**config.mk**
```make
export PLATFORM = ihp-sg13g2
export DESIGN_NAME = gcd_operand_feeder
export DESIGN_NICKNAME = d
export VERILOG_FILES = /design/src/rtl/gcd_operand_feeder.sv
export SDC_FILE = /design/constraint.sdc
export NUM_CORES = 1
export LEC_CHECK = 0
export ABC_AREA = 1
export BUFFER_PORTS_ARGS = -buffer_cell sg13g2_buf_2
export CORE_MARGIN = 20
export CORE_UTILIZATION = 41
export CTS_CLUSTER_SIZE = 8
export DETAILED_ROUTE_END_ITERATION = 8
export GPL_ROUTABILITY_DRIVEN = 0
export PLACE_DENSITY = 0.66
export RECOVER_POWER = 50
export SYNTH_ARGS = -nofsm -noshare
export SYNTH_HDL_FRONTEND = slang
export SYNTH_SLANG_ARGS = --single-unit
```
**constraint.sdc**
```tcl
create_clock -name clock -period 3.75 [get_ports clock]
set_clock_uncertainty 0.15 [all_clocks]
set_input_delay 0.75 -clock clock [delete_from_list [all_inputs] [get_ports clock]]
set_output_delay 0.75 -clock clock [all_outputs]
set_load 0.01 [all_outputs]
```
**src/rtl/gcd_operand_feeder.sv**
```systemverilog
// Operand feeder for a subtractive GCD core.
// Accepts one operand pair at a time, handles the zero-operand cases locally,
// otherwise loads A then B into the core, waits for a fresh done with a
// bounded cycle counter, and holds the result until the consumer takes it.
//
// state  | meaning
// -------+----------------------------------------------------------
// IDLE   | ready for a new operand pair
// LOAD_A | start pulse to core, A on the data bus
// LOAD_B | B on the data bus
// WAIT   | counting cycles until a qualified done or timeout
// RESP   | result presented, waiting for res_ready
module gcd_operand_feeder #(
    parameter int WIDTH   = 16,
    parameter int TIMEOUT = 70000
) (
    input  logic             clock,
    input  logic             reset_n,
    input  logic [WIDTH-1:0] op_a,
    input  logic [WIDTH-1:0] op_b,
    input  logic             in_valid,
    output logic             in_ready,
    output logic             gcd_start,
    output logic [WIDTH-1:0] gcd_data,
    input  logic             gcd_done,
    input  logic [WIDTH-1:0] gcd_result,
    output logic [WIDTH-1:0] res_gcd,
    output logic             res_err,
    output logic [16:0]      res_cycles,
    output logic             res_valid,
    input  logic             res_ready
);

    typedef enum logic [2:0] {
        IDLE   = 3'd0,
        LOAD_A = 3'd1,
        LOAD_B = 3'd2,
        WAIT   = 3'd3,
        RESP   = 3'd4
    } state_t;

    localparam logic [16:0] TIMEOUT_CNT = 17'(TIMEOUT);

    state_t           r_state;
    logic [WIDTH-1:0] r_op_b;
    logic [16:0]      r_cnt;
    // Set once done has been seen low in this WAIT; a high left over from
    // the previous job must not be taken as completion of this one.
    logic             r_seen_low;
    logic             r_gcd_start;
    logic [WIDTH-1:0] r_gcd_data;
    logic [WIDTH-1:0] r_res_gcd;
    logic             r_res_err;
    logic [16:0]      r_res_cycles;
    logic             r_res_valid;

    logic w_take;
    logic w_a_zero;
    logic w_b_zero;
    logic w_done_q;
    logic w_timeout;

    // Handshake and qualification terms
    always_comb begin
        w_take    = in_valid && (r_state == IDLE);
        w_a_zero  = (op_a == '0);
        w_b_zero  = (op_b == '0);
        w_done_q  = gcd_done && r_seen_low;
        w_timeout = (r_cnt == TIMEOUT_CNT);
    end

    // Sequencer with all outputs registered
    always_ff @(posedge clock or negedge reset_n) begin
        if (!reset_n) begin
            r_state      <= IDLE;
            r_op_b       <= '0;
            r_cnt        <= '0;
            r_seen_low   <= 1'b0;
            r_gcd_start  <= 1'b0;
            r_gcd_data   <= '0;
            r_res_gcd    <= '0;
            r_res_err    <= 1'b0;
            r_res_cycles <= '0;
            r_res_valid  <= 1'b0;
        end else begin
            case (r_state)
                IDLE: begin
                    if (w_take) begin
                        if (!w_a_zero && !w_b_zero) begin
                            r_gcd_start <= 1'b1;
                            r_gcd_data  <= op_a;
                            r_op_b      <= op_b;
                            r_state     <= LOAD_A;
                        end else begin
                            // gcd(x,0)=x; gcd(0,0) is undefined and flagged
                            r_res_gcd    <= w_a_zero ? op_b : op_a;
                            r_res_err    <= w_a_zero && w_b_zero;
                            r_res_cycles <= '0;
                            r_res_valid  <= 1'b1;
                            r_state      <= RESP;
                        end
                    end
                end
                LOAD_A: begin
                    r_gcd_start <= 1'b0;
                    r_gcd_data  <= r_op_b;
                    r_state     <= LOAD_B;
                end
                LOAD_B: begin
                    r_gcd_data <= '0;
                    r_cnt      <= '0;
                    r_seen_low <= 1'b0;
                    r_state    <= WAIT;
                end
                WAIT: begin
                    if (w_done_q) begin
                        r_res_gcd    <= gcd_result;
                        r_res_err    <= 1'b0;
                        r_res_cycles <= r_cnt;
                        r_res_valid  <= 1'b1;
                        r_state      <= RESP;
                    end else if (w_timeout) begin
                        r_res_gcd    <= '0;
                        r_res_err    <= 1'b1;
                        r_res_cycles <= TIMEOUT_CNT;
                        r_res_valid  <= 1'b1;
                        r_state      <= RESP;
                    end else begin
                        r_cnt <= r_cnt + 17'd1;
                        if (!gcd_done) begin
                            r_seen_low <= 1'b1;
                        end
                    end
                end
                RESP: begin
                    if (res_ready) begin
                        r_res_valid <= 1'b0;
                        r_state     <= IDLE;
                    end
                end
                default: begin
                    r_state <= IDLE;
                end
            endcase
        end
    end

    assign in_ready   = (r_state == IDLE);
    assign gcd_start  = r_gcd_start;
    assign gcd_data   = r_gcd_data;
    assign res_gcd    = r_res_gcd;
    assign res_err    = r_res_err;
    assign res_cycles = r_res_cycles;
    assign res_valid  = r_res_valid;

endmodule

```
**ihp-sg13g2_excerpts/config.mk**
```make
# Some lines of ihp-sg13g2/config.mk
# A value set with ?= is a default, which the design's own settings replace.
export DONT_USE_CELLS += \
sg13g2_lgcp_1 \
sg13g2_sighold \
sg13g2_slgcp_1 \
sg13g2_dfrbp_2
export CORE_MARGIN ?= 17.5
export PLACE_DENSITY ?= 0.65
export MIN_ROUTING_LAYER    ?= Metal2
export MAX_ROUTING_LAYER    ?= Metal5
```
**ihp-sg13g2_excerpts/tech.lef**
```lef
# Some lines of ihp-sg13g2/lef/sg13g2_tech.lef
LAYER Metal1
  TYPE ROUTING ;
  DIRECTION HORIZONTAL ;
  PITCH 0.42 ;
  WIDTH 0.16 ;
END Metal1
LAYER Metal2
  TYPE ROUTING ;
  DIRECTION VERTICAL ;
  PITCH 0.48 ;
  WIDTH 0.20 ;
END Metal2
LAYER Metal3
  TYPE ROUTING ;
  DIRECTION HORIZONTAL ;
  PITCH 0.42 ;
  WIDTH 0.20 ;
END Metal3
LAYER Metal4
  TYPE ROUTING ;
  DIRECTION VERTICAL ;
  PITCH 0.48 ;
  WIDTH 0.20 ;
END Metal4
LAYER Metal5
  TYPE ROUTING ;
  DIRECTION HORIZONTAL ;
  PITCH 0.42 ;
  WIDTH 0.20 ;
END Metal5
# Some lines of ihp-sg13g2/lef/sg13g2_stdcell.lef
SITE CoreSite
  CLASS CORE ;
  SIZE 0.48 BY 3.78 ;
END CoreSite
```
**ihp-sg13g2_excerpts/setRC.tcl**
```tcl
# Some lines of ihp-sg13g2/setRC.tcl
# kohm/um and pF/um, for estimates until the routed wires are extracted.
set_layer_rc -layer Metal2 -resistance 2.53519E-03 -capacitance 1.69121E-04
set_layer_rc -layer Metal3 -resistance 1.54329E-03 -capacitance 1.82832E-04
set_layer_rc -layer Metal4 -resistance 6.31424E-04 -capacitance 1.66454E-04
set_layer_rc -layer Metal5 -resistance 6.84051E-04 -capacitance 8.57431E-05
set_wire_rc -signal -resistance 2.07259E-03 -capacitance 1.73072E-04
set_wire_rc -clock -resistance 2.48603E-03 -capacitance 1.44812E-04
```
**ihp-sg13g2_excerpts/cells.lib**
```liberty
/* Excerpt of the cell library that the flow read, with its values unchanged. It holds, for a
   selection of cell families, the type with the most instances after synthesis (run 1). Some cells
   of the worst setup path after layout (run 1) are included. Some of that path's arcs have their
   delay table, in full. Other cells, attributes and tables are omitted. */
/* ihp-sg13g2/lib/sg13g2_stdcell_typ_1p20V_25C.lib */
library (sg13g2_stdcell_typ_1p20V_25C) {
  delay_model : table_lookup;
  capacitive_load_unit (1,pf);
  leakage_power_unit : "1pW";
  time_unit : "1ns";
  voltage_unit : "1V";
  nom_temperature : 25;
  nom_voltage : 1.2;
  operating_conditions (sg13g2_stdcell_typ_1p20V_25C) {
    process : 1;
    temperature : 25;
    voltage : 1.2;
  }
  lu_table_template (TIMING_DELAY_7x7ds1) {
    variable_1 : input_net_transition;
    variable_2 : total_output_net_capacitance;
  }
  cell (sg13g2_a22oi_1) {
    area : 10.8486;
    cell_leakage_power : 138.865;
    pin (Y) {
      direction : "output";
      function : "!((A1*A2)+(B1*B2))";
    }
    pin (A1) {
      direction : "input";
      capacitance : 0.00310361;
    }
    pin (A2) {
      direction : "input";
      capacitance : 0.00309569;
    }
    pin (B1) {
      direction : "input";
      capacitance : 0.00303787;
    }
    pin (B2) {
      direction : "input";
      capacitance : 0.00301539;
    }
  }
  cell (sg13g2_buf_1) {
    area : 7.2576;
    pin (X) {
      direction : "output";
      function : "A";
      timing () {
        related_pin : "A";
        timing_sense : positive_unate;
        timing_type : combinational;
        cell_fall (TIMING_DELAY_7x7ds1) {
          index_1 ("0.0186, 0.0966, 0.174, 0.3294, 0.6408, 1.263, 2.5074");
          index_2 ("0.001, 0.0234, 0.039, 0.0648, 0.108, 0.18, 0.3");
          values ( \
            "0.0526983, 0.107891, 0.142774, 0.200168, 0.296146, 0.455843, 0.722237", \
            "0.0854813, 0.142136, 0.177085, 0.234525, 0.330515, 0.491617, 0.756459", \
            "0.105421, 0.163464, 0.198522, 0.256115, 0.352066, 0.511884, 0.778005", \
            "0.132725, 0.194589, 0.229552, 0.287209, 0.383192, 0.54323, 0.809102", \
            "0.16867, 0.237272, 0.27227, 0.32979, 0.425438, 0.585066, 0.851331", \
            "0.212305, 0.292907, 0.329177, 0.387075, 0.482603, 0.641712, 0.908017", \
            "0.262584, 0.362418, 0.402889, 0.463657, 0.559591, 0.719389, 0.985341" \
          );
        }
      }
    }
    pin (A) {
      direction : "input";
      capacitance : 0.00226339;
    }
  }
  cell (sg13g2_dfrbpq_1) {
    area : 48.9888;
    cell_leakage_power : 510.516;
    pin (Q) {
      direction : "output";
      function : "IQ";
    }
    pin (CLK) {
      direction : "input";
      capacitance : 0.00276968;
    }
    pin (D) {
      direction : "input";
      capacitance : 0.00141962;
    }
    pin (RESET_B) {
      direction : "input";
      capacitance : 0.00508666;
    }
    ff (IQ,IQN) {
      clear : "RESET_B'";
      clocked_on : "CLK";
      next_state : "D";
    }
  }
  cell (sg13g2_inv_1) {
    area : 5.4432;
    cell_leakage_power : 63.0032;
    pin (Y) {
      direction : "output";
      function : "!(A)";
    }
    pin (A) {
      direction : "input";
      capacitance : 0.00286745;
    }
  }
  cell (sg13g2_nand2_1) {
    area : 7.2576;
    cell_leakage_power : 81.2456;
    pin (Y) {
      direction : "output";
      function : "!(A*B)";
    }
    pin (A) {
      direction : "input";
      capacitance : 0.00288593;
    }
    pin (B) {
      direction : "input";
      capacitance : 0.00297812;
    }
  }
  cell (sg13g2_nand4_1) {
    area : 10.8864;
    pin (Y) {
      direction : "output";
      function : "!(A*B*C*D)";
      timing () {
        related_pin : "B";
        timing_sense : negative_unate;
        timing_type : combinational;
        cell_fall (TIMING_DELAY_7x7ds1) {
          index_1 ("0.0186, 0.0966, 0.174, 0.3294, 0.6408, 1.263, 2.5074");
          index_2 ("0.001, 0.0234, 0.039, 0.0648, 0.108, 0.18, 0.3");
          values ( \
            "0.0712232, 0.249198, 0.371532, 0.573904, 0.912287, 1.4768, 2.41725", \
            "0.0971045, 0.281225, 0.404159, 0.607289, 0.945852, 1.51009, 2.45048", \
            "0.115536, 0.311595, 0.435433, 0.638403, 0.97753, 1.54208, 2.48256", \
            "0.142168, 0.366828, 0.495835, 0.701153, 1.0408, 1.60588, 2.54714", \
            "0.179651, 0.458491, 0.602686, 0.821321, 1.16821, 1.73442, 2.67545", \
            "0.235331, 0.597597, 0.774187, 1.02576, 1.4034, 1.98936, 2.93715", \
            "0.322433, 0.80121, 1.02814, 1.34115, 1.78887, 2.44142, 3.4374" \
          );
        }
      }
    }
    pin (A) {
      direction : "input";
      capacitance : 0.00287103;
    }
    pin (B) {
      direction : "input";
      capacitance : 0.00301034;
    }
    pin (C) {
      direction : "input";
      capacitance : 0.00302907;
    }
    pin (D) {
      direction : "input";
      capacitance : 0.00299934;
    }
  }
  cell (sg13g2_o21ai_1) {
    area : 9.072;
    cell_leakage_power : 126.64;
    pin (Y) {
      direction : "output";
      function : "!((A1+A2)*B1)";
    }
    pin (A1) {
      direction : "input";
      capacitance : 0.00337155;
    }
    pin (A2) {
      direction : "input";
      capacitance : 0.0033406;
    }
    pin (B1) {
      direction : "input";
      capacitance : 0.00320963;
    }
  }
}
```
Use of the excerpt's cells after synthesis (run 1).
Instances and area: dfrbpq_1 (count 89, area 4360.0 um2); o21ai_1 (count 83, area 753.0 um2); nand2_1 (count 83, area 602.4 um2); inv_1 (count 44, area 239.5 um2); a22oi_1 (count 34, area 368.9 um2); buf_1 (count 19, area 137.9 um2); nand4_1 (count 2, area 21.8 um2); types not in the excerpt (15) (count 106, area 1115.9 um2); all cells (count 460, area 7599.2 um2).

Worst setup path after layout (run 1), arc by arc. With extracted wires. A load is pins plus wire; the timer also models wire resistance, so a delay can differ from the table's value at that load.

Kind: input to register. Input arrival: 0.7500 ns.

Arcs: buf_2 (pins A->X, edge in and out fall->fall, input wire delay 0.0001 ns, input transition 0.0002 ns, fanout 2, output load 0.0083 pF, arc delay 0.0622 ns, arrival at the output 0.8122 ns); nor4_1 (pins A->Y, edge in and out fall->rise, input wire delay 0.0001 ns, input transition 0.0249 ns, fanout 1, output load 0.0164 pF, arc delay 0.3008 ns, arrival at the output 1.1130 ns); nand4_1 (pins B->Y, edge in and out rise->fall, input wire delay 0.0004 ns, input transition 0.3196 ns, fanout 2, output load 0.0077 pF, arc delay 0.2074 ns, arrival at the output 1.3208 ns); nand2_1 (pins A->Y, edge in and out fall->rise, input wire delay 0.0001 ns, input transition 0.1507 ns, fanout 2, output load 0.0120 pF, arc delay 0.1011 ns, arrival at the output 1.4220 ns); nand2_1 (pins A->Y, edge in and out rise->fall, input wire delay 0.0002 ns, input transition 0.0808 ns, fanout 3, output load 0.0114 pF, arc delay 0.0988 ns, arrival at the output 1.5210 ns); nand2_1 (pins A->Y, edge in and out fall->rise, input wire delay 0.0001 ns, input transition 0.1125 ns, fanout 1, output load 0.0034 pF, arc delay 0.0557 ns, arrival at the output 1.5767 ns); nand2_1 (pins A->Y, edge in and out rise->fall, input wire delay 0.0000 ns, input transition 0.0423 ns, fanout 7, output load 0.0287 pF, arc delay 0.1581 ns, arrival at the output 1.7349 ns); buf_1 (pins A->X, edge in and out fall->fall, input wire delay 0.0001 ns, input transition 0.1704 ns, fanout 5, output load 0.0374 pF, arc delay 0.1933 ns, arrival at the output 1.9282 ns); buf_1 (pins A->X, edge in and out fall->fall, input wire delay 0.0004 ns, input transition 0.1220 ns, fanout 5, output load 0.0297 pF, arc delay 0.1628 ns, arrival at the output 2.0915 ns); buf_1 (pins A->X, edge in and out fall->fall, input wire delay 0.0007 ns, input transition 0.0984 ns, fanout 8, output load 0.0537 pF, arc delay 0.2099 ns, arrival at the output 2.3020 ns); mux2_1 (pins S->X, edge in and out fall->rise, input wire delay 0.0004 ns, input transition 0.1703 ns, fanout 1, output load 0.0066 pF, arc delay 0.1859 ns, arrival at the output 2.4883 ns).

Arrival time: 2.4884 ns. Data required time: 3.8102 ns. Setup slack: 1.3218 ns.

==> results.yml, run 1 <==
yosys:
  synth_cell_type_count: 22
  syn_area_um2: 7600
  netlist_instances: 460
  yosysWarningCount: 1
  syn_area_per_cell_um2: 16.5
  syn-num-nets: 513
  synth-seq-cells: 89
  synth_seq_area_share_pct: 57.4
hold_path:
  worstHoldEndpoint: "res_cycles[6]"
  hold_class: "reg -> reg"
  min_path_cells: 2
  holdCritStartpoint: "res_cycles[6]"
layout:
  final_nets: 659
  regArea_um2: 4360
  final_util_pct: 50.2
  multiInputGateArea_um2: 2800
  area_growth_pct: 18.7
  fillCellCount: 1082
  antenna_cells: 0
  drive_gt1_share_pct: 12.4
global_routing:
  antenna_found_initial: 0
  grtUsageTotal_pct: 7.51
  overflow: 0
  metal3_usage_pct: 11.4
  gr-usage-metal2_pct: 19.5
  grt_pass1_wl_um: 26300
  busiest_layer: "Metal2"
  grt_max_degree: 17
  use_metal4_pct: 0.0880
  first_global_vias: 3859
sta:
  fin_crit_sh_pct: 64.8
  maxSlewHeadroom_pct: 87.1
  finalSetupViolCount: 0
  worstMarginPinSlew_ns: 0.323
  max_freq_mhz: 412
  setup-tns-final_ns: 0
  finalMaxSlewViolations: 0
  hold_viol_final: 0
  drv_fanout: 1
  rsz0062_at_grt: "no"
  finalCriticalPeriod_ns: 2.43
  whs_ns: 0.138
power_and_ir_drop:
  power_density_nw_per_um2: 366
  comb_power_share_pct: 26.8
  ir_drop_uv: 7100
  p_seq_share_pct: 56.1
  leakage_nw: 597
  pwr-share-clk_pct: 17.1
  power.net_switching_mw: 0.902
  p_int_mw: 2.40
  swShare_pct: 27.3
routing:
  first_iter_violations: 215
  drt-wirelength-per-cell_um: 28.0
  dr_total_vias: 3784
  drc: 0
  routed_wl_um: 17100
  vias_per_cell: 6.19
  ant_nets: 0
  drt_first_pass_iters: 4
critical_path:
  path_max_fanout: 8
  rrSetupSlack_ns: 1.51
  crit_arrival_ns: 2.49
  r2r_start: "r_state[1]"
  crit_required_ns: 3.81
  end_kind: "register"
  timing.rr.end: "res_gcd[14]"
  start_kind: "input pin"
  path_class: "in -> reg"
  reg2reg_depth: 12
clocking:
  clkSinkCount: 89
  cts_buffer_depth: 2
  cts_setup_buffers: 0
  ctsHoldBuffers: 0
  clk_pin_slew_worst_paths_ns: 0.03
  htree_levels: 4
  cts_buffers: 17
  cts.repair.resized: 0
  cts_tree: "done"
  clk_latency_ns: 0.33
  root_buffer: "buf_4"
status:
  outcome: "complete, but fails checks"
  violations: "max-fanout violations"
floorplan:
  taps: 0
  rows: 35
  fp.dieH_um: 176
  coreArea_um2: 18000
  start_util_pct: 42.3
  die_area_um2: 31000
  ioPinCount: 106
  die_x_um: 176
run:
  max_cap_violations: 0
place:
  io_buffers: 105
  hpwl_um: 13900
[layer usage]
| layer | wire [um] | share of wire (%) |
|---|---|---|
| Metal2 | 9200 | 54 |
| Metal3 | 7510 | 44 |
| Metal4 | 407 | 2.4 |
| Metal5 | 0 | 0 |
[per-stage QoR]
stage	setup WS, ns	area (um^2)	total power [mW]	std cells
6_report	1.32	9020	3.31	611
5_1_grt	1.22	9020	3.49	611
4_1_cts	1.36	9130	3.37	611
3_5_place_dp	1.05	8700	2.80	587
3_3_place_gp	1.08	8700	2.78	587
2_1_floorplan	1.85	7600	2.39	460
[registers in the layout, summed over array words and instances, names as in the netlist]
register,cells
res_gcd,16
res_cycles,17
res_err,1
r_cnt,17
gcd_start,1
r_seen_low,1
gcd_data,16
res_valid,1
r_state,3
r_op_b,16
[layout make-up]
type,instances,area share (%)
clock buffers,17,4.34
clock inverters,7,0.422
inverters,47,2.90
multi-input cells,302,31.0
flip-flops and latches,89,48.3
repair buffers,149,13.0
[cell usage in the layout, fill, tap and decap left out]
| cell | Yosys | final |
|---|---|---|
| buf_1 | 19 | 97 |
| dfrbpq_1 | 89 | 89 |
| nand2_1 | 83 | 85 |
| o21ai_1 | 83 | 83 |
| buf_2 | 2 | 52 |
| inv_1 | 44 | 51 |
| a22oi_1 | 34 | 34 |
| nor2_1 | 25 | 25 |
| mux2_1 | 16 | 16 |
| buf_8 | 0 | 16 |
| nand3_1 | 12 | 12 |
| nor3_1 | 10 | 10 |
| nor4_1 | 10 | 10 |
| a21oi_1 | 10 | 10 |
| nand2b_1 | 5 | 5 |
| nor3_2 | 4 | 4 |
| nor2b_1 | 3 | 4 |
| inv_2 | 3 | 3 |
| nand4_1 | 2 | 2 |
| and2_1 | 2 | 2 |
| buf_4 | 1 | 1 |
[logic make-up (layout without fill, tap and decap cells)]
logic type	count (synthesis)	after routing	synth area share, %
AO/OA/AOI/OAI	127	127	16.0
multiplexers	16	16	3.82
buffers and inverters	69	220	5.68
flip-flops	89	89	57.4
AND/OR/NAND/NOR	159	159	17.2
[synthesized netlist by cell type (all sizes together)]
library cell	count	area share [%]
nor2	25	2.4
nor2b	4	0.53
and2	2	0.24
mux2	16	3.8
nand3	12	1.4
buf	22	2.2
nand2	85	8.2
nand4	2	0.29
nand2b	5	0.60
a21oi	10	1.2
a22oi	34	4.9
o21ai	83	9.9
inv	47	3.4
dfrbpq	89	57
nor4	10	1.4
nor3	14	2.1
[critical path: stages]
cell     delay (ns)
buf_2          0.06
nor4_1         0.30
nand4_1        0.21
nand2_1        0.10
nand2_1        0.10
nand2_1        0.06
nand2_1        0.16
buf_1          0.19
buf_1          0.16
buf_1          0.21
mux2_1         0.19
[worst max-delay path by stage]
stage,depth (start not counted),slack (ns),end,startpoint
floorplan,9,1.85,res_gcd[13],op_b[6]
global placement,11,1.08,res_gcd[13],op_b[2]
detailed placement,11,1.05,res_gcd[8],op_b[2]
CTS,11,1.36,res_gcd[14],op_b[2]
global route,11,1.22,res_gcd[14],op_b[2]
finish,11,1.32,res_gcd[14],op_b[14]
[power groups by stage]
stage	clock [mW]	combinational [mW]	sequential (mW)
finish	0.566	0.887	1.85
CTS	0.580	0.935	1.86
global placement	0	0.911	1.87
global route	0.613	0.996	1.88
detailed placement	0	0.926	1.87
floorplan	0	0.512	1.88
(Power assumes the default switching activity.)
==> run 2, diff against run 1 <==
--- a/config.mk
+++ b/config.mk
@@ -5,14 +5,14 @@
 export SDC_FILE = /design/constraint.sdc
 export NUM_CORES = 1
 export LEC_CHECK = 0
-export ABC_AREA = 1
+export ABC_AREA = 0
 export BUFFER_PORTS_ARGS = -buffer_cell sg13g2_buf_2
 export CORE_MARGIN = 20
 export CORE_UTILIZATION = 41
 export CTS_CLUSTER_SIZE = 8
 export DETAILED_ROUTE_END_ITERATION = 8
 export GPL_ROUTABILITY_DRIVEN = 0
-export PLACE_DENSITY = 0.66
+export PLACE_DENSITY = 0.69
 export RECOVER_POWER = 50
 export SYNTH_ARGS = -nofsm -noshare
 export SYNTH_HDL_FRONTEND = slang
==> constraint.sdc (replaced) <==
create_clock -name clock -period 2.1 [get_ports clock]
set_clock_uncertainty 0.15 [all_clocks]
set_input_delay 0.42 -clock clock [delete_from_list [all_inputs] [get_ports clock]]
set_output_delay 0.42 -clock clock [all_outputs]
set_load 0.01 [all_outputs]
==> run 2 against run 1 <==
Worst hold slack worse by 0.060 ns. Sequential share of layout area fell by 1.1 points. Worst setup slack worse by 0.95 ns. Largest cell class unchanged. Clock power up 80%. Non-clock buffer count grew 10. Sequential power is 84% higher. Critical path type unchanged. Utilization grew 0.85 points. Count of clock-buffer cells in the layout did not move. Area after synthesis grew 1.9%. The flow still finishes with violations (max-fanout violations). First-iteration DRC count decreased by 24%. Synthesized cell count decreased by 8.9%. Cell count decreased by 5.6%.
==> results.yml, run 2 <==
routing:
  drt-wirelength-per-cell_um: 30.6
  routed_wl_um: 17600
  ant_nets: 0
  first_iter_violations: 164
  vias_per_cell: 6.52
  drt_first_pass_iters: 4
  drc: 0
  dr_total_vias: 3762
yosys:
  synth_seq_area_share_pct: 56.3
  netlist_instances: 419
  netlist.top_cell.by_area: "dfrbpq_1"
  synth_top_cell_area_share_pct: 56.3
  yosysWarningCount: 1
  syn-num-nets: 472
  syn_area_per_cell_um2: 18.5
  ys.flop_type: "dfrbpq_1"
  synth_most_common_cell: "dfrbpq_1"
  synthTopCellsByCount: "89 x dfrbpq_1, 72 x a21oi_1, 44 x nor2_1"
  syn_area_um2: 7740
  synth_cell_type_count: 28
  synth.area.top_cells: "dfrbpq_1 56%, a21oi_1 8.4%, mux2_1 8.2%"
  synth-seq-cells: 89
layout:
  drive_gt1_share_pct: 17.7
  regArea_um2: 4360
  antenna_cells: 0
  final_common_cell: "dfrbpq_1"
  fillCellCount: 1049
  final_cell_mix: "89 x dfrbpq_1, 81 x buf_2, 78 x buf_1"
  fin_cells: 577
  multiInputGateArea_um2: 3030
  area_growth_pct: 19.4
  final_nets: 625
clocking:
  cts_tree: "done"
  root_buffer: "buf_4"
  clk_pin_slew_worst_paths_ns: 0.03
  cts_buffer_depth: 2
  ctsHoldBuffers: 0
  cts_setup_buffers: 0
  clkSinkCount: 89
  clk_latency_ns: 0.34
  htree_levels: 4
  cts.repair.resized: 0
  cts_buffers: 17
sta:
  maxSlewHeadroom_pct: 85.9
  setup-tns-final_ns: 0
  fin_crit_sh_pct: 82.2
  finalMaxSlewViolations: 0
  finalCriticalPeriod_ns: 1.73
  worstMarginPinSlew_ns: 0.354
  rsz0062_at_grt: "no"
  whs_ns: 0.0780
  hold_viol_final: 0
  max_freq_mhz: 579
  finalSetupViolCount: 0
  drv_fanout: 1
  worst_slack_ns: 0.373
global_routing:
  grt_max_degree: 17
  overflow: 0
  grtUsageTotal_pct: 7.54
  grt_pass1_wl_um: 26700
  first_global_vias: 3896
  antenna_found_initial: 0
hold_path:
  hold_class: "in -> reg"
floorplan:
  coreArea_um2: 18100
  start_util_pct: 42.8
  rows: 35
  die_x_um: 177
  fp.dieH_um: 177
  taps: 0
  ioPinCount: 106
  die_area_um2: 31500
power_and_ir_drop:
  comb_power_share_pct: 27.9
  power_mw: 6.15
  swShare_pct: 26.8
  p_seq_share_pct: 55.5
  power.net_switching_mw: 1.65
  pwr-share-clk_pct: 16.6
  power_density_nw_per_um2: 665
  p_int_mw: 4.50
  ir_drop_uv: 7420
  leakage_nw: 597
critical_path:
  path_max_fanout: 7
  cp_num_buf_inv: 3
  end_kind: "register"
  critical_path.top_delay_family: "simple AND/OR/NAND/NOR gates"
  path_cells: "buf_2, nor4_1, nand4_1, nand3_1, nand3_1, buf_2, buf_1, mux2_1"
  crit_arrival_ns: 1.80
  crit_required_ns: 2.17
  start_kind: "input pin"
  slowest_delay_ns: 0.30
  path_class: "in -> reg"
  crit_path_top_delay_cell: "nand4_1"
place:
  placed_cells: 553
  io_buffers: 105
  pre_cts_ws_ns: 0.0610
  hpwl_um: 14200
run:
  max_cap_violations: 0
status:
  outcome: "complete, but fails checks"
  violations: "max-fanout violations"
[run 2: layout make-up]
cell class,count,area share (%)
clock buffers,17,4.24
multi-input cells,282,32.7
clock inverters,7,0.412
repair buffers,159,14.1
flip-flops and latches,89,47.2
inverters,23,1.35
[run 2: cells by family (layout without fill, tap and decap cells)]
| family | after synthesis | after routing | share of synthesized area [%] |
|---|---|---|---|
| AOI/OAI and AO/OA | 116 | 116 | 14.6 |
| xor gates and xnor gates | 12 | 12 | 2.25 |
| buffers and inverters | 48 | 206 | 4.59 |
| DFF | 89 | 89 | 56.3 |
| muxes | 35 | 35 | 8.20 |
| and+or+nand+nor | 119 | 119 | 14.1 |
[run 2: power groups by stage]
stage | Clock (mW) | Combinational, mW | Sequential, mW
floorplan | 0 | 0.982 | 3.46
global placement | 0 | 1.71 | 3.43
detailed placement | 0 | 1.75 | 3.44
CTS | 1.03 | 1.77 | 3.42
global route | 1.09 | 1.91 | 3.47
finish | 1.02 | 1.71 | 3.41
[run 2: worst paths after layout]
check | from | endpoint | slack [ns] | cells after the start
setup / recovery | op_a[5] | res_gcd[12] | 0.37 | 8
setup reg to reg | r_state[2] | r_seen_low | 0.40 | 7
min in group asynchronous | reset_n | res_cycles[4] | 0.21 | 1
hold / removal | res_ready | r_state[2] | 0.08 | 2
hold reg to reg | r_seen_low | r_seen_low | 0.15 | 2
max in group asynchronous | reset_n | r_cnt[15] | 0.98 | 4
[run 2: stage by stage]
stage	area (um^2)	util (%)
detailed placement	8870	49.0
global placement	8870	49.0
finish	9240	51.1
floorplan	7740	-
CTS	9300	51.4
global route	9240	51.1
[run 2: layer usage]
layer,routed length [um],track usage [%],up-vias
Metal4,362,0,0
Metal1,-,-,1892
Metal3,7980,12.0,75
Metal2,9300,19.0,1795
Metal5,0,0,-
==> run 3, diff against run 2 <==
==> constraint.sdc (replaced) <==
create_clock -name clock -period 1.5 [get_ports clock]
set_clock_uncertainty 0.15 [all_clocks]
set_input_delay 0.3 -clock clock [delete_from_list [all_inputs] [get_ports clock]]
set_output_delay 0.3 -clock clock [all_outputs]
set_load 0.01 [all_outputs]
==> run 3 against run 2 <==
The flow still finishes with violations (max-fanout violations). Worst setup slack worse by 0.32 ns. Wire length grew 4.6%. Count of clock-buffer cells in the layout unchanged. Via count increased by 6.3%. Clock power is 38% higher. Critical path depth is the same. First-iteration DRC count rose by 23%. Cell area up 13%. Critical path type is now reg -> reg. Largest power group unchanged.
==> results.yml, run 3 (synthesized netlist as in run 2, its figures left out) <==
status:
  outcome: "complete, but fails checks"
  violations: "max-fanout violations"
power_and_ir_drop:
  swShare_pct: 26.2
  leakage_nw: 552
  comb_power_share_pct: 32.2
  pwr-share-clk_pct: 15.6
  p_int_mw: 6.69
  power_mw: 9.06
  p_seq_share_pct: 52.2
  ir_drop_uv: 8980
  power_density_nw_per_um2: 871
  power.net_switching_mw: 2.38
layout:
  antenna_cells: 0
  final_cell_mix: "108 x buf_2, 107 x buf_1, 87 x dfrbpq_1"
  final_util_pct: 57.5
  area_growth_pct: 34.5
  final_common_cell: "buf_2"
  final_nets: 704
  drive_gt1_share_pct: 25.0
  fin_cells: 656
critical_path:
  r2r_start: "r_cnt[0]"
  timing.rr.end: "res_gcd[12]"
  rrSetupSlack_ns: 0.05
  crit_required_ns: 1.56
  path_cells: "nor3_2, nand4_1, o21ai_1, nand3_1, buf_4, buf_8, buf_16, mux2_1"
  slowest_delay_ns: 0.20
  path_max_fanout: 6
  end_kind: "register"
  start_kind: "register"
  reg2reg_depth: 8
  crit_path_top_delay_cell: "dfrbpq_2"
  crit_arrival_ns: 1.51
  path_class: "reg -> reg"
hold_path:
  worstHoldEndpoint: "r_seen_low"
  min_path_cells: 4
  holdCritStartpoint: "gcd_done"
  hold_class: "in -> reg"
sta:
  worstMarginPinSlew_ns: 0.266
  finalSetupViolCount: 0
  hold_viol_final: 0
  drv_fanout: 1
  max_freq_mhz: 690
  rsz0062_at_grt: "yes"
  fin_crit_sh_pct: 96.7
  finalMaxSlewViolations: 0
  maxSlewHeadroom_pct: 89.4
  finalCriticalPeriod_ns: 1.45
  worst_slack_ns: 0.0499
floorplan:
  rows: 35
  start_util_pct: 42.8
  die_area_um2: 31500
  coreArea_um2: 18100
  ioPinCount: 106
  die_x_um: 177
  taps: 0
  fp.dieH_um: 177
routing:
  drt_first_pass_iters: 5
  drt-wirelength-per-cell_um: 28.1
  first_iter_violations: 202
  routed_wl_um: 18400
  dr_wl_metal3_um: 8130
  metal2_length_um: 9770
  dr_wl_metal4_um: 513
  vias_per_cell: 6.09
  dr_total_vias: 3998
  ant_nets: 0
  drc: 0
clocking:
  root_buffer: "buf_4"
  clk_latency_ns: 0.34
  cts_tree: "done"
  cts_buffer_depth: 2
  cts_buffers: 17
  htree_levels: 4
  clk_pin_slew_worst_paths_ns: 0.03
  clkSinkCount: 89
global_routing:
  grt_max_degree: 17
  grt_pass1_wl_um: 27200
  overflow: 0
  first_global_vias: 4053
  antenna_found_initial: 0
  grtUsageTotal_pct: 7.72
place:
  pre_cts_ws_ns: -0.244
  io_buffers: 105
  hpwl_um: 14900
  placed_cells: 624
run:
  max_cap_violations: 0
-- run 3: cell count changes in the layout (fill, tap and decap cells not counted), moves of 2 or more --
cell / before / now
buf_8: 16 / 18
buf_1: 78 / 107
nor4_1: 14 / 11
buf_2: 81 / 108
buf_4: 1 / 12
dfrbpq_2: 0 / 2
nor3_1: 13 / 8
nor2_2: 0 / 2
nor4_2: 0 / 3
nor3_2: 3 / 8
buf_16: 0 / 9
dfrbpq_1: 89 / 87
nor2_1: 44 / 42
-- run 3: worst max path at each step --
stage               startpoint             end  slack [ns]  cells past startpoint
floorplan              op_a[5]      r_op_b[10]        0.03                      6
global placement      op_a[15]  res_cycles[16]       -0.22                      8
detailed placement    op_a[15]  res_cycles[14]       -0.24                      9
CTS                   r_cnt[0]      res_gcd[9]       0.005                      7
global route          r_cnt[0]     res_gcd[14]       -0.06                      8
finish                r_cnt[0]     res_gcd[12]        0.05                      8
-- run 3: layout make-up --
cell class	instances	area [um^2]
Clock buffer	17	392
Clock inverter	7	38.1
Fill cell	954	7690
Inverter	23	125
Multi-Input combinational cell	282	3100
Sequential cell	89	4360
Timing Repair Buffer	238	2390
-- run 3: power by group through the flow --
stage	Sequential (mW)	Combinational (mW)	Clock, mW
floorplan	4.84	1.37	0
global placement	4.75	2.66	0
detailed placement	4.77	2.71	0
CTS	4.74	2.73	1.43
global route	4.80	3.22	1.53
finish	4.73	2.92	1.41
-- run 3: worst max-delay path, delay by kind of cell, from the launching register on --
| kind | cells | cell delay [ns] |
|---|---|---|
| simple gates | 3 | 0.39 |
| buf+inv | 3 | 0.30 |
| flops | 1 | 0.20 |
| compound gates | 1 | 0.16 |
| mux | 1 | 0.13 |
-- run 3: timing repair --
action	in CTS	in global routing
pin swaps	2	22
resized for setup	0	39
setup buffers	0	7
hold endpoints to repair	1	0
setup endpoints to repair	17	75
hold buffers	1	0
-- run 3: metal layers --
| layer | up-vias | share of wire (%) | track usage, % |
|---|---|---|---|
| Metal5 | - | 0.20 | 0 |
| Metal1 | 2046 | - | - |
| Metal3 | 95 | 44 | 12.3 |
| Metal4 | 4 | 2.8 | 0 |
| Metal2 | 1853 | 53 | 19.3 |
-- run 3: metrics by stage --
| step | setup TNS [ns] | instance area, um^2 | hold WS [ns] |
|---|---|---|---|
| 3_5_place_dp | -13.83 | 9490 | 0.142 |
| 6_report | 0 | 10400 | 0.0712 |
| 4_1_cts | 0 | 9940 | 0.0532 |
| 2_1_floorplan | 0 | 7740 | 0.121 |
| 3_3_place_gp | -13.23 | 9490 | 0.136 |
| 5_1_grt | -1.07 | 10400 | 0.0547 |
